--- src/rtl/ppe_arbiter_ctrl_if.sv ---
// Request/grant bundle between the requesters, the arbiter and the consumer.
// The lock signal exists only when PPE_ARB_LOCK_EN is defined.
interface ppe_arbiter_ctrl_if #(
  parameter int N = 16,
  parameter int W = 4
);
  logic [N-1:0] req;
  logic         mode;
  logic         base_wr;
  logic [W-1:0] base_in;
  logic         gnt_ready;
`ifdef PPE_ARB_LOCK_EN
  logic         lock;
`endif
  logic         gnt_valid;
  logic [W-1:0] gnt_idx;
  logic [N-1:0] gnt_onehot;
  logic         busy;
  logic [W-1:0] base;
  logic [15:0]  gnt_cnt;

`ifdef PPE_ARB_LOCK_EN
  modport master (
    output req, mode, base_wr, base_in, gnt_ready, lock,
    input  gnt_valid, gnt_idx, gnt_onehot, busy, base, gnt_cnt
  );
  modport slave (
    input  req, mode, base_wr, base_in, gnt_ready, lock,
    output gnt_valid, gnt_idx, gnt_onehot, busy, base, gnt_cnt
  );
`else
  modport master (
    output req, mode, base_wr, base_in, gnt_ready,
    input  gnt_valid, gnt_idx, gnt_onehot, busy, base, gnt_cnt
  );
  modport slave (
    input  req, mode, base_wr, base_in, gnt_ready,
    output gnt_valid, gnt_idx, gnt_onehot, busy, base, gnt_cnt
  );
`endif
endinterface

--- src/rtl/ppe_arbiter_ctrl.sv ---
// Rotating-base priority arbiter with a registered grant held under valid/ready.
// Optional grant locking (GRANT->GRANT on handshake) is enabled by PPE_ARB_LOCK_EN.
module ppe_arbiter_ctrl #(
  parameter int N = 16,
  parameter int W = 4
) (
  input logic clk,
  input logic rst,
  ppe_arbiter_ctrl_if.slave bus
);

  typedef enum logic {IDLE, GRANT} state_t;

  state_t       state_q, state_d;
  logic         gnt_valid_q, gnt_valid_d;
  logic [W-1:0] gnt_idx_q, gnt_idx_d;
  logic [N-1:0] gnt_onehot_q, gnt_onehot_d;
  logic         busy_q, busy_d;
  logic [W-1:0] base_q, base_d;
  logic [15:0]  gnt_cnt_q, gnt_cnt_d;

  logic [W-1:0] scan_idx;
  logic [W-1:0] winner;
  logic         handshake;
  logic         hold_lock;

  // Scan downward from base+N-1 to base so the last hit is the first set bit at or above base;
  // W-bit addition wraps modulo N because N is a power of two.
  always_comb begin
    scan_idx = '0;
    winner   = '0;
    for (int i = N - 1; i >= 0; i--) begin
      scan_idx = base_q + W'(i);
      if (bus.req[scan_idx]) winner = scan_idx;
    end
  end

  assign handshake = (state_q == GRANT) && gnt_valid_q && bus.gnt_ready;

`ifdef PPE_ARB_LOCK_EN
  assign hold_lock = bus.lock && bus.req[gnt_idx_q];
`else
  assign hold_lock = 1'b0;
`endif

  always_comb begin
    state_d      = state_q;
    gnt_valid_d  = gnt_valid_q;
    gnt_idx_d    = gnt_idx_q;
    gnt_onehot_d = gnt_onehot_q;
    busy_d       = busy_q;
    base_d       = base_q;
    gnt_cnt_d    = gnt_cnt_q;

    case (state_q)
      IDLE: begin
        if (|bus.req) begin
          state_d      = GRANT;
          gnt_valid_d  = 1'b1;
          gnt_idx_d    = winner;
          gnt_onehot_d = {{(N-1){1'b0}}, 1'b1} << winner;
          busy_d       = 1'b1;
        end
      end
      GRANT: begin
        if (handshake) begin
          if (gnt_cnt_q != 16'hFFFF) gnt_cnt_d = gnt_cnt_q + 16'd1;
          if (!hold_lock) begin
            state_d      = IDLE;
            gnt_valid_d  = 1'b0;
            gnt_onehot_d = '0;
            busy_d       = 1'b0;
            if (!bus.mode) base_d = gnt_idx_q + W'(1);
          end
        end
      end
      default: state_d = IDLE;
    endcase

    // An explicit base load wins over a same-cycle round-robin advance.
    if (bus.base_wr) base_d = bus.base_in;
  end

  always_ff @(posedge clk or posedge rst) begin
    if (rst) begin
      state_q      <= IDLE;
      gnt_valid_q  <= 1'b0;
      gnt_idx_q    <= '0;
      gnt_onehot_q <= '0;
      busy_q       <= 1'b0;
      base_q       <= '0;
      gnt_cnt_q    <= '0;
    end else begin
      state_q      <= state_d;
      gnt_valid_q  <= gnt_valid_d;
      gnt_idx_q    <= gnt_idx_d;
      gnt_onehot_q <= gnt_onehot_d;
      busy_q       <= busy_d;
      base_q       <= base_d;
      gnt_cnt_q    <= gnt_cnt_d;
    end
  end

  assign bus.gnt_valid  = gnt_valid_q;
  assign bus.gnt_idx    = gnt_idx_q;
  assign bus.gnt_onehot = gnt_onehot_q;
  assign bus.busy       = busy_q;
  assign bus.base       = base_q;
  assign bus.gnt_cnt    = gnt_cnt_q;

endmodule

--- src/flat_wrapper.sv ---
// flat-port wrapper written by rule: the top's interface ports become plain ports
module ppe_arbiter_ctrl_flat 
#(
  parameter int N = 16,
  parameter int W = 4
)
  (clk, rst, bus_req, bus_mode, bus_base_wr, bus_base_in, bus_gnt_ready, bus_gnt_valid, bus_gnt_idx, bus_gnt_onehot, bus_busy, bus_base, bus_gnt_cnt);
  ppe_arbiter_ctrl_if #(.N(N), .W(W)) bus_i ();
  input logic clk;
  input logic rst;
  input wire logic [$bits(bus_i.req)-1:0] bus_req;
  input wire logic [$bits(bus_i.mode)-1:0] bus_mode;
  input wire logic [$bits(bus_i.base_wr)-1:0] bus_base_wr;
  input wire logic [$bits(bus_i.base_in)-1:0] bus_base_in;
  input wire logic [$bits(bus_i.gnt_ready)-1:0] bus_gnt_ready;
  output wire logic [$bits(bus_i.gnt_valid)-1:0] bus_gnt_valid;
  output wire logic [$bits(bus_i.gnt_idx)-1:0] bus_gnt_idx;
  output wire logic [$bits(bus_i.gnt_onehot)-1:0] bus_gnt_onehot;
  output wire logic [$bits(bus_i.busy)-1:0] bus_busy;
  output wire logic [$bits(bus_i.base)-1:0] bus_base;
  output wire logic [$bits(bus_i.gnt_cnt)-1:0] bus_gnt_cnt;
  assign bus_i.req = bus_req;
  assign bus_i.mode = bus_mode;
  assign bus_i.base_wr = bus_base_wr;
  assign bus_i.base_in = bus_base_in;
  assign bus_i.gnt_ready = bus_gnt_ready;
  assign bus_gnt_valid = bus_i.gnt_valid;
  assign bus_gnt_idx = bus_i.gnt_idx;
  assign bus_gnt_onehot = bus_i.gnt_onehot;
  assign bus_busy = bus_i.busy;
  assign bus_base = bus_i.base;
  assign bus_gnt_cnt = bus_i.gnt_cnt;
  ppe_arbiter_ctrl #(.N(N), .W(W)) u_core (.clk(clk), .rst(rst), .bus(bus_i));
endmodule
--- config.mk ---
export PLATFORM = asap7
export DESIGN_NAME = ppe_arbiter_ctrl_flat
export DESIGN_NICKNAME = d
export VERILOG_FILES = /design/src/rtl/ppe_arbiter_ctrl_if.sv /design/src/rtl/ppe_arbiter_ctrl.sv /design/src/flat_wrapper.sv
export SDC_FILE = /design/constraint.sdc
export NUM_CORES = 1
export LEC_CHECK = 0
export ABC_CLOCK_PERIOD_IN_PS = 996
export BUFFER_PORTS_ARGS = -buffer_cell BUFx2_ASAP7_75t_R
export CORE_AREA = 0.5 0.5 15.2 18.3
export CORNER = TC
export DETAILED_ROUTE_END_ITERATION = 8
export DIE_AREA = 0 0 15.7 18.8
export PLACE_DENSITY = 0.4
export SLEW_MARGIN = 20
export SYNTH_ARGS = -nofsm -noshare
export SYNTH_HDL_FRONTEND = slang
export SYNTH_SLANG_ARGS = --single-unit
--- constraint.sdc ---
# times in ps, capacitances in fF
create_clock -name clk -period 996 [get_ports clk]
set_input_delay 0 -clock clk [delete_from_list [all_inputs] [get_ports clk]]
set_output_delay 0 -clock clk [all_outputs]
set_load 2 [all_outputs]
==> results of run 1 <==
[sequential cells by signal (all words and copies together) (netlist names)]
register / cells
u_core.bus.gnt_idx: 4
u_core.bus.base: 4
u_core.bus.gnt_cnt: 16
u_core.bus.gnt_onehot: 16
u_core.bus.gnt_valid: 1
u_core.state_q: 1
[routing by layer]
metal / wire, um / share of wire, % / vias to the layer above / global-route usage [%]
M6: 0 / 0 / 0 / 0
M1: - / - / 2095 / -
M4: 90 / 5.1 / 56 / 1.324
M2: 689 / 39 / 3091 / 15.72
M5: 45 / 2.6 / 0 / 1.312
M3: 932 / 53 / 218 / 15.89
M7: 0 / 0 / - / 0
[cells in the final DEF, fill, tap and decap left out, drive strengths merged, types with 30 or more instances in the layout]
| cell | n |
|---|---|
| INV | 74 |
| NAND2 | 30 |
| TIEHI | 42 |
| AO21 | 35 |
| DFFASRHQN | 42 |
| OA21 | 40 |
| BUF | 94 |
| AND2 | 32 |
| OR3 | 55 |
| OA211 | 44 |
[worst max-delay path: cells and delay by family, from the launching register on]
family	cells	cell delay [ps]
AND/OR/NAND/NOR	7	253
buffers and inverters	1	66
flip-flops	1	57
AO/OA/AOI/OAI	4	141
[final timing paths]
kind / start / end / slack [ps] / depth (start not counted)
max in group asynchronous: rst / u_core.bus.gnt_cnt[15] / 944 / 5
hold / removal: bus_mode / u_core.bus.base[3] / 6 / 5
setup reg to reg: u_core.bus.base[1] / u_core.bus.gnt_onehot[1] / 407 / 12
setup / recovery: u_core.bus.base[1] / u_core.bus.gnt_onehot[1] / 407 / 12
min in group asynchronous: rst / u_core.bus.gnt_cnt[3] / 11 / 5
hold reg to reg: u_core.bus.gnt_cnt[15] / u_core.bus.gnt_cnt[14] / 60 / 1
[stage by stage]
stage / setup slack [ps] / area (um^2) / power [uW]
floorplan: 535.7 / 65.19 / 332.4
global placement: 430.1 / 71.79 / 379.7
detailed placement: 427.7 / 71.79 / 379.3
CTS: 426.1 / 73.92 / 413.4
global route: 393.7 / 73.92 / 430.0
finish: 407.0 / 73.92 / 411.4
[Yosys cell counts (13+ instances only)]
library cell  instances
OAI21x1              22
OR3x1                55
XNOR2x2              22
AND2x2               31
AND3x1               13
INVx1                71
AO21x1               35
OA21x2               40
OA211x2              44
DFFASRHQNx1          42
BUFx2                15
OR4x1                18
NAND2x1              29
[power groups by stage]
stage / Clock [uW] / Sequential [uW] / Combinational (uW)
6_report: 32.1 / 73.6 / 306
5_1_grt: 34.7 / 74.6 / 321
2_1_floorplan: 0 / 72.8 / 260
3_3_place_gp: 0 / 75.0 / 305
3_5_place_dp: 0 / 75.1 / 304
4_1_cts: 33.1 / 73.7 / 307
[repair_timing]
item	4_1_cts	5_1_grt
setup buffers	0	0
hold buffers	17	0
endpoints found under the hold margin	46	0
[logic make-up after synthesis]
| family | synth area share, % |
|---|---|
| compound gates | 34.02 |
| xor+xnor | 6.072 |
| buf+inv | 8.786 |
| flops | 25.11 |
| other cells | 0.06900 |
| simple gates | 25.94 |
[area by class of cell]
cell class / instances / area (um^2)
clock inverter: 1 / 0.1021
sequential: 42 / 15.92
clock buffer: 7 / 0.7873
tap: 130 / 3.791
fill: 1263 / 182.9
timing repair buffer: 87 / 6.401
tie: 42 / 1.837
multi-input combinational: 391 / 41.86
inverter: 73 / 3.222
==> out/results.tsv, run 1 <==
stage	metric	value	unit
route	DRT iter0 DRCs	108	
worst_setup_path	Max Fanout on Critical Path	70	
logic_synthesis	FFs w/ async S/R, synth	100.0	%
timing	Final Hold Fails	0	
clocking	H-tree Lvls	2	
route	vias per cell	7.063	
timing	Final Skew	3.953	ps
power_and_ir_drop	Logic pwr share	74.3	%
power_and_ir_drop	Sw Ratio	46.66	%
power_and_ir_drop	worst ir drop on vdd	1.090	mV
clocking	CTS tree	done	
worst_setup_path	crit path launch type	flop	
logic_synthesis	mapped cell area	63.39	um^2
worst_setup_path	Worst Path Required	1037	ps
clocking	clock root buffer	BUFx4	
placed_design	Post-Place Cells	748	
worst_setup_path	CP most frequent cell	NAND2x1	
timing	highest clock rate	1698	MHz
timing	Slew headroom	22.49	%
worst_setup_path	CP max stage delay	66	ps
timing	period utilization	59.14	%
worst_setup_path	Crit. End Element	flop	
power_and_ir_drop	Internal	219.4	uW
logic_synthesis	Syn Area/Cell	0.1194	um^2
clocking	post-cts repair resize count	0	
power_and_ir_drop	part of the power in the clock network	7.8	%
worst_setup_path	worst-path cell chain	BUFx3, NOR3x2, NOR2x1, OR3x1, AO21x1, NAND2x1, OR4x1, AND2x2, OA211x2, NAND2x1, AO22x2, AO32x2	
clocking	CTS Buf Count	5	
logic_synthesis	share of the synthesized area in the top cell type	25.11	%
worst_setup_path	CP arrival	630	ps
timing	measured slew at the worst slew-check pin	248.0	ps
logic_synthesis	Syn. warnings	1	
logic_synthesis	area leader, netlist	DFFASRHQNx1	
grt	vias in the first global route	4957	
logic_synthesis	Mapped Cells	531	
layout	Antenna diodes	0	
timing	setup violators final	0	
timing	Slew Viols, Final	0	
route	DRT Wirelength	1758	um
die	Starting Density	24.68	%
placed_design	detailed placement HPWL	1398	um
timing	RSZ-0062 raised after global routing	no	
power_and_ir_drop	sequential share of power	17.9	%
grt	first-pass GRT wire length	2656	um
die	overall die width	15.70	um
die	number of I/O pins	67	
placed_design	gpl congestion	0.5938	
logic_synthesis	sequential fraction of the synthesis area	25.11	%
timing	Final TNS setup	0	ps
timing	worst hold slack	6.474	ps
hold_path	Hold WC Path Type	in -> reg	
clocking	Clk pin slew, worst setup/hold paths	23	ps
route	Remaining DRCs	0	
power_and_ir_drop	P_leak	0.05209	uW
route	Routed Antenna Nets	0	
clocking	Clk Latency, worst-skew pair	58	ps
die	Core ar.	256.8	um^2
grt	largest net degree at the start of global routing	71	
die	Die Y	18.80	um
logic_synthesis	Distinct cells, synth	40	
grt	total routing usage reported by global routing	7.143	%
layout	Finished Layout Cells	773	
route	WL/cell	2.274	um
layout	Layout area overhead	16.61	%
timing	fin crit period	589.0	ps
die	die area	295.2	um^2
logic_synthesis	dominant synthesized flop cell	DFFASRHQNx1	
flow_run	max-cap violations	0	
clocking	clock sinks	42	
layout	Nets	667	
logic_synthesis	Area contributors post-synth	DFFASRHQNx1 (25%), OA211x2 (8.1%), OR3x1 (7.6%), OA21x2 (6.4%), XNOR2x2 (5.6%)	
route	via count	5460	
power_and_ir_drop	Cell Pwr Density	5566	nW/um^2
run_status	status	complete, no violations	
placed_design	Port Buffer Count	66	
worst_setup_path	slowest CP cell	BUFx3	
logic_synthesis	#FFs+latches synth	42	
worst_setup_path	Crit Path Category	reg -> reg	
power_and_ir_drop	Sw Pwr	192.0	uW
layout	fraction of layout cells with a size suffix above 1	40.59	%
layout	Final Core Density	28.78	%
die	Site Rows	65	
clocking	clk buf depth	2	
grt	GRT Residual Overflow	0	
route	drt pass-1 iters	4	
Note: power is estimated with default switching activity, not from simulation.
==> inputs of run 2 (changes only) <==
--- a/config.mk
+++ b/config.mk
@@ -5,12 +5,13 @@
 export SDC_FILE = /design/constraint.sdc
 export NUM_CORES = 1
 export LEC_CHECK = 0
-export ABC_CLOCK_PERIOD_IN_PS = 996
+export ABC_AREA = 1
+export ABC_CLOCK_PERIOD_IN_PS = 570
 export BUFFER_PORTS_ARGS = -buffer_cell BUFx2_ASAP7_75t_R
-export CORE_AREA = 0.5 0.5 15.2 18.3
+export CORE_AREA = 0.5 0.5 16.4 19.8
 export CORNER = TC
 export DETAILED_ROUTE_END_ITERATION = 8
-export DIE_AREA = 0 0 15.7 18.8
+export DIE_AREA = 0 0 16.9 20.3
 export PLACE_DENSITY = 0.4
 export SLEW_MARGIN = 20
 export SYNTH_ARGS = -nofsm -noshare
==> constraint.sdc (replaced) <==
# times in ps, capacitances in fF
create_clock -name clk -period 570 [get_ports clk]
set_input_delay 0 -clock clk [delete_from_list [all_inputs] [get_ports clk]]
set_output_delay 0 -clock clk [all_outputs]
set_load 2 [all_outputs]
==> out/results.tsv, run 2 <==
stage	metric	value	unit
power_and_ir_drop	Sw Ratio	56.30	%
route	DRT iter0 DRCs	59	
logic_synthesis	synth cell count leaders	INVx1 (129), OAI21x1 (101), AO21x1 (81), AOI21x1 (71), NOR2x1 (64)	
logic_synthesis	FFs w/ async S/R, synth	100.0	%
route	WL M2	801	um
logic_synthesis	XOR/XNOR Fraction of Synth Area	4.930	%
layout	Fillers	1579	
layout	most common cell after layout, fill and taps aside	INVx1	
power_and_ir_drop	Logic pwr share	80.7	%
worst_setup_path	CP arrival	605	ps
clocking	H-tree Lvls	2	
die	Core ar.	303.3	um^2
placed_design	detailed placement HPWL	1691	um
grt	vias in the first global route	5748	
clocking	Clk Latency, worst-skew pair	58	ps
worst_setup_path	Worst Path Required	622	ps
logic_synthesis	Syn Area/Cell	0.1097	um^2
worst_setup_path	slowest CP cell	DFFASRHQNx1	
worst_setup_path	CP top delay family	compound AO/OA/AOI/OAI gates	
route	via count	6078	
grt	largest net degree at the start of global routing	43	
worst_setup_path	CP max stage delay	94	ps
route	drt pass-1 iters	3	
timing	period utilization	97.00	%
grt	total routing usage reported by global routing	7.238	%
die	die area	343.1	um^2
logic_synthesis	Distinct cells, synth	34	
timing	RSZ-0062 raised after global routing	no	
flow_run	max-cap violations	0	
logic_synthesis	count leader, synth	INVx1	
layout	Layout area overhead	15.94	%
route	Remaining DRCs	0	
logic_synthesis	main combinational cell family by area after synthesis	compound AO/OA/AOI/OAI gates	
placed_design	Post-Place Cells	924	
route	DRT Wirelength	2017	um
logic_synthesis	Adder-Cell Fraction of Synth Area	0	%
clocking	CTS tree	done	
clocking	clock sinks	42	
clocking	clk buf depth	2	
logic_synthesis	dominant synthesized flop cell	DFFASRHQNx1	
power_and_ir_drop	Cell Pwr Density	10920	nW/um^2
logic_synthesis	sequential fraction of the synthesis area	21.28	%
layout	Nets	832	
logic_synthesis	Mapped Cells	682	
grt	GRT Residual Overflow	0	
logic_synthesis	Syn. warnings	1	
layout	fraction of layout cells with a size suffix above 1	23.76	%
clocking	clock root buffer	BUFx4	
power_and_ir_drop	part of the power in the clock network	5.9	%
power_and_ir_drop	P_leak	0.06106	uW
route	M3 wire len	1108	um
clocking	CTS Buf Count	5	
route	WL/cell	2.123	um
logic_synthesis	mapped cell area	74.83	um^2
worst_setup_path	CP most frequent cell	OAI21x1	
die	Die Y	20.30	um
power_and_ir_drop	worst ir drop on vdd	2.188	mV
worst_setup_path	crit path launch type	flop	
layout	Finished Layout Cells	950	
power_and_ir_drop	total power	947.6	uW
timing	fin crit period	552.9	ps
power_and_ir_drop	sequential share of power	13.4	%
placed_design	Port Buffer Count	66	
clocking	post-cts repair resize count	0	
logic_synthesis	share of the synthesized area in the top cell type	21.28	%
logic_synthesis	area share of and/or/nand/nor cells after synthesis	22.80	%
timing	measured slew at the worst slew-check pin	135.9	ps
layout	Antenna diodes	0	
timing	Slew Viols, Final	0	
die	Site Rows	71	
route	vias per cell	6.398	
hold_path	Hold WC Path Type	in -> reg	
worst_setup_path	Crit. End Element	flop	
timing	Final Skew	3.902	ps
timing	highest clock rate	1809	MHz
die	Starting Density	24.67	%
power_and_ir_drop	Sw Pwr	533.5	uW
worst_setup_path	Crit Path Category	reg -> reg	
logic_synthesis	Area contributors post-synth	DFFASRHQNx1 (21%), OAI21x1 (16%), AOI21x1 (11%), AO21x1 (9.5%), INVx1 (7.5%)	
die	number of I/O pins	67	
layout	commonest cells after routing, fill and taps aside	INVx1 (129), OAI21x1 (101), BUFx2 (85)	
placed_design	gpl congestion	0.5770	
worst_setup_path	R2R Setup Slk	17	ps
worst_setup_path	worst-path cell chain	BUFx6f, NAND2x1, INVx1, OAI21x1, AO21x1, AO21x1, NAND2x1, AO21x2, INVx1, OAI21x1, AOI21x1, OAI21x1, AOI21x1, OAI21x1, AOI21x1, NOR2x2, NAND2x1, OAI21x1	
grt	first-pass GRT wire length	3108	um
power_and_ir_drop	Internal	414.0	uW
clocking	Clk pin slew, worst setup/hold paths	24	ps
logic_synthesis	area leader, netlist	DFFASRHQNx1	
worst_setup_path	Max Fanout on Critical Path	36	
timing	Final TNS setup	0	ps
logic_synthesis	#FFs+latches synth	42	
route	Routed Antenna Nets	0	
logic_synthesis	compound-cell area share of the yosys netlist	39.15	%
timing	Slew headroom	57.54	%
worst_setup_path	CP bufs+invs	3	
run_status	status	complete, no violations	
route	M4 wire len	82	um
timing	setup violators final	0	
timing	Final Hold Fails	0	
die	overall die width	16.90	um
==> run 2: repair_timing <==
action / in CTS / in global routing
hold buffers: 17 / 1
hold endpoints to repair: 47 / 1
setup buffers: 0 / 0
==> run 2: tightest hold or removal path: stages <==
cell and delay [ps]:
BUFx2 15, BUFx2 17, AND3x1 22, AO21x1 23
==> run 2: final cells by class <==
cell class                      count  area (um^2)  share of cell area [%]
Inverter                          137        6.240                   7.193
Clock inverter                      1       0.1166                  0.1345
Timing Repair Buffer              100        7.698                   8.874
Clock buffer                        7       0.7582                  0.8739
Multi-Input combinational cell    479        50.04                   57.68
Tap cell                          142        4.141                   4.773
Tie cell                           42        1.837                   2.118
Sequential cell                    42        15.92                   18.35
==> run 2: stage by stage <==
stage               hold WS [ps]  worst slack (ps)  area (um^2)  utilization (%)
detailed placement         24.29             31.00        84.56            27.88
floorplan                  7.145             102.6        76.62                -
global placement           24.18             28.17        84.56            27.88
global route               2.893             4.489        86.75            28.60
finish                     3.074             17.13        86.75            28.60
CTS                       0.1137             31.78        86.68            28.58
==> run 2: worst paths after layout <==
path | from | to | cells past startpoint
setup / recovery | u_core.bus.base[0] | u_core.bus.gnt_onehot[7] | 18
hold / removal | bus_gnt_ready | u_core.bus.gnt_cnt[15] | 4
setup reg to reg | u_core.bus.base[0] | u_core.bus.gnt_onehot[7] | 18
hold reg to reg | u_core.bus.gnt_cnt[14] | u_core.bus.gnt_cnt[14] | 1
max in group asynchronous | rst | u_core.bus.base[3] | 5
min in group asynchronous | rst | u_core.bus.gnt_cnt[2] | 5
==> run 2: routing by layer <==
layer	GRT usage (%)	vias to the layer above	part of all wire, %
M1	-	2401	-
M5	0.9525	0	1.2
M6	0	0	0
M2	15.77	3439	40
M4	1.150	44	4.1
M3	16.69	194	55
M7	0	-	0
==> run 2: power by group through the flow <==
stage          clock [uW]  combinational (uW)  sequential [uW]
5_1_grt              59.6                 807              129
2_1_floorplan           0                 658              125
6_report             55.9                 765              127
3_5_place_dp            0                 766              129
3_3_place_gp            0                 771              130
4_1_cts              57.4                 771              127
==> run 2: logic make-up after synthesis <==
logic type / Yosys count
simple gates: 184
other cells: 1
compound gates: 272
buf+inv: 160
xor+xnor: 23
flops: 42
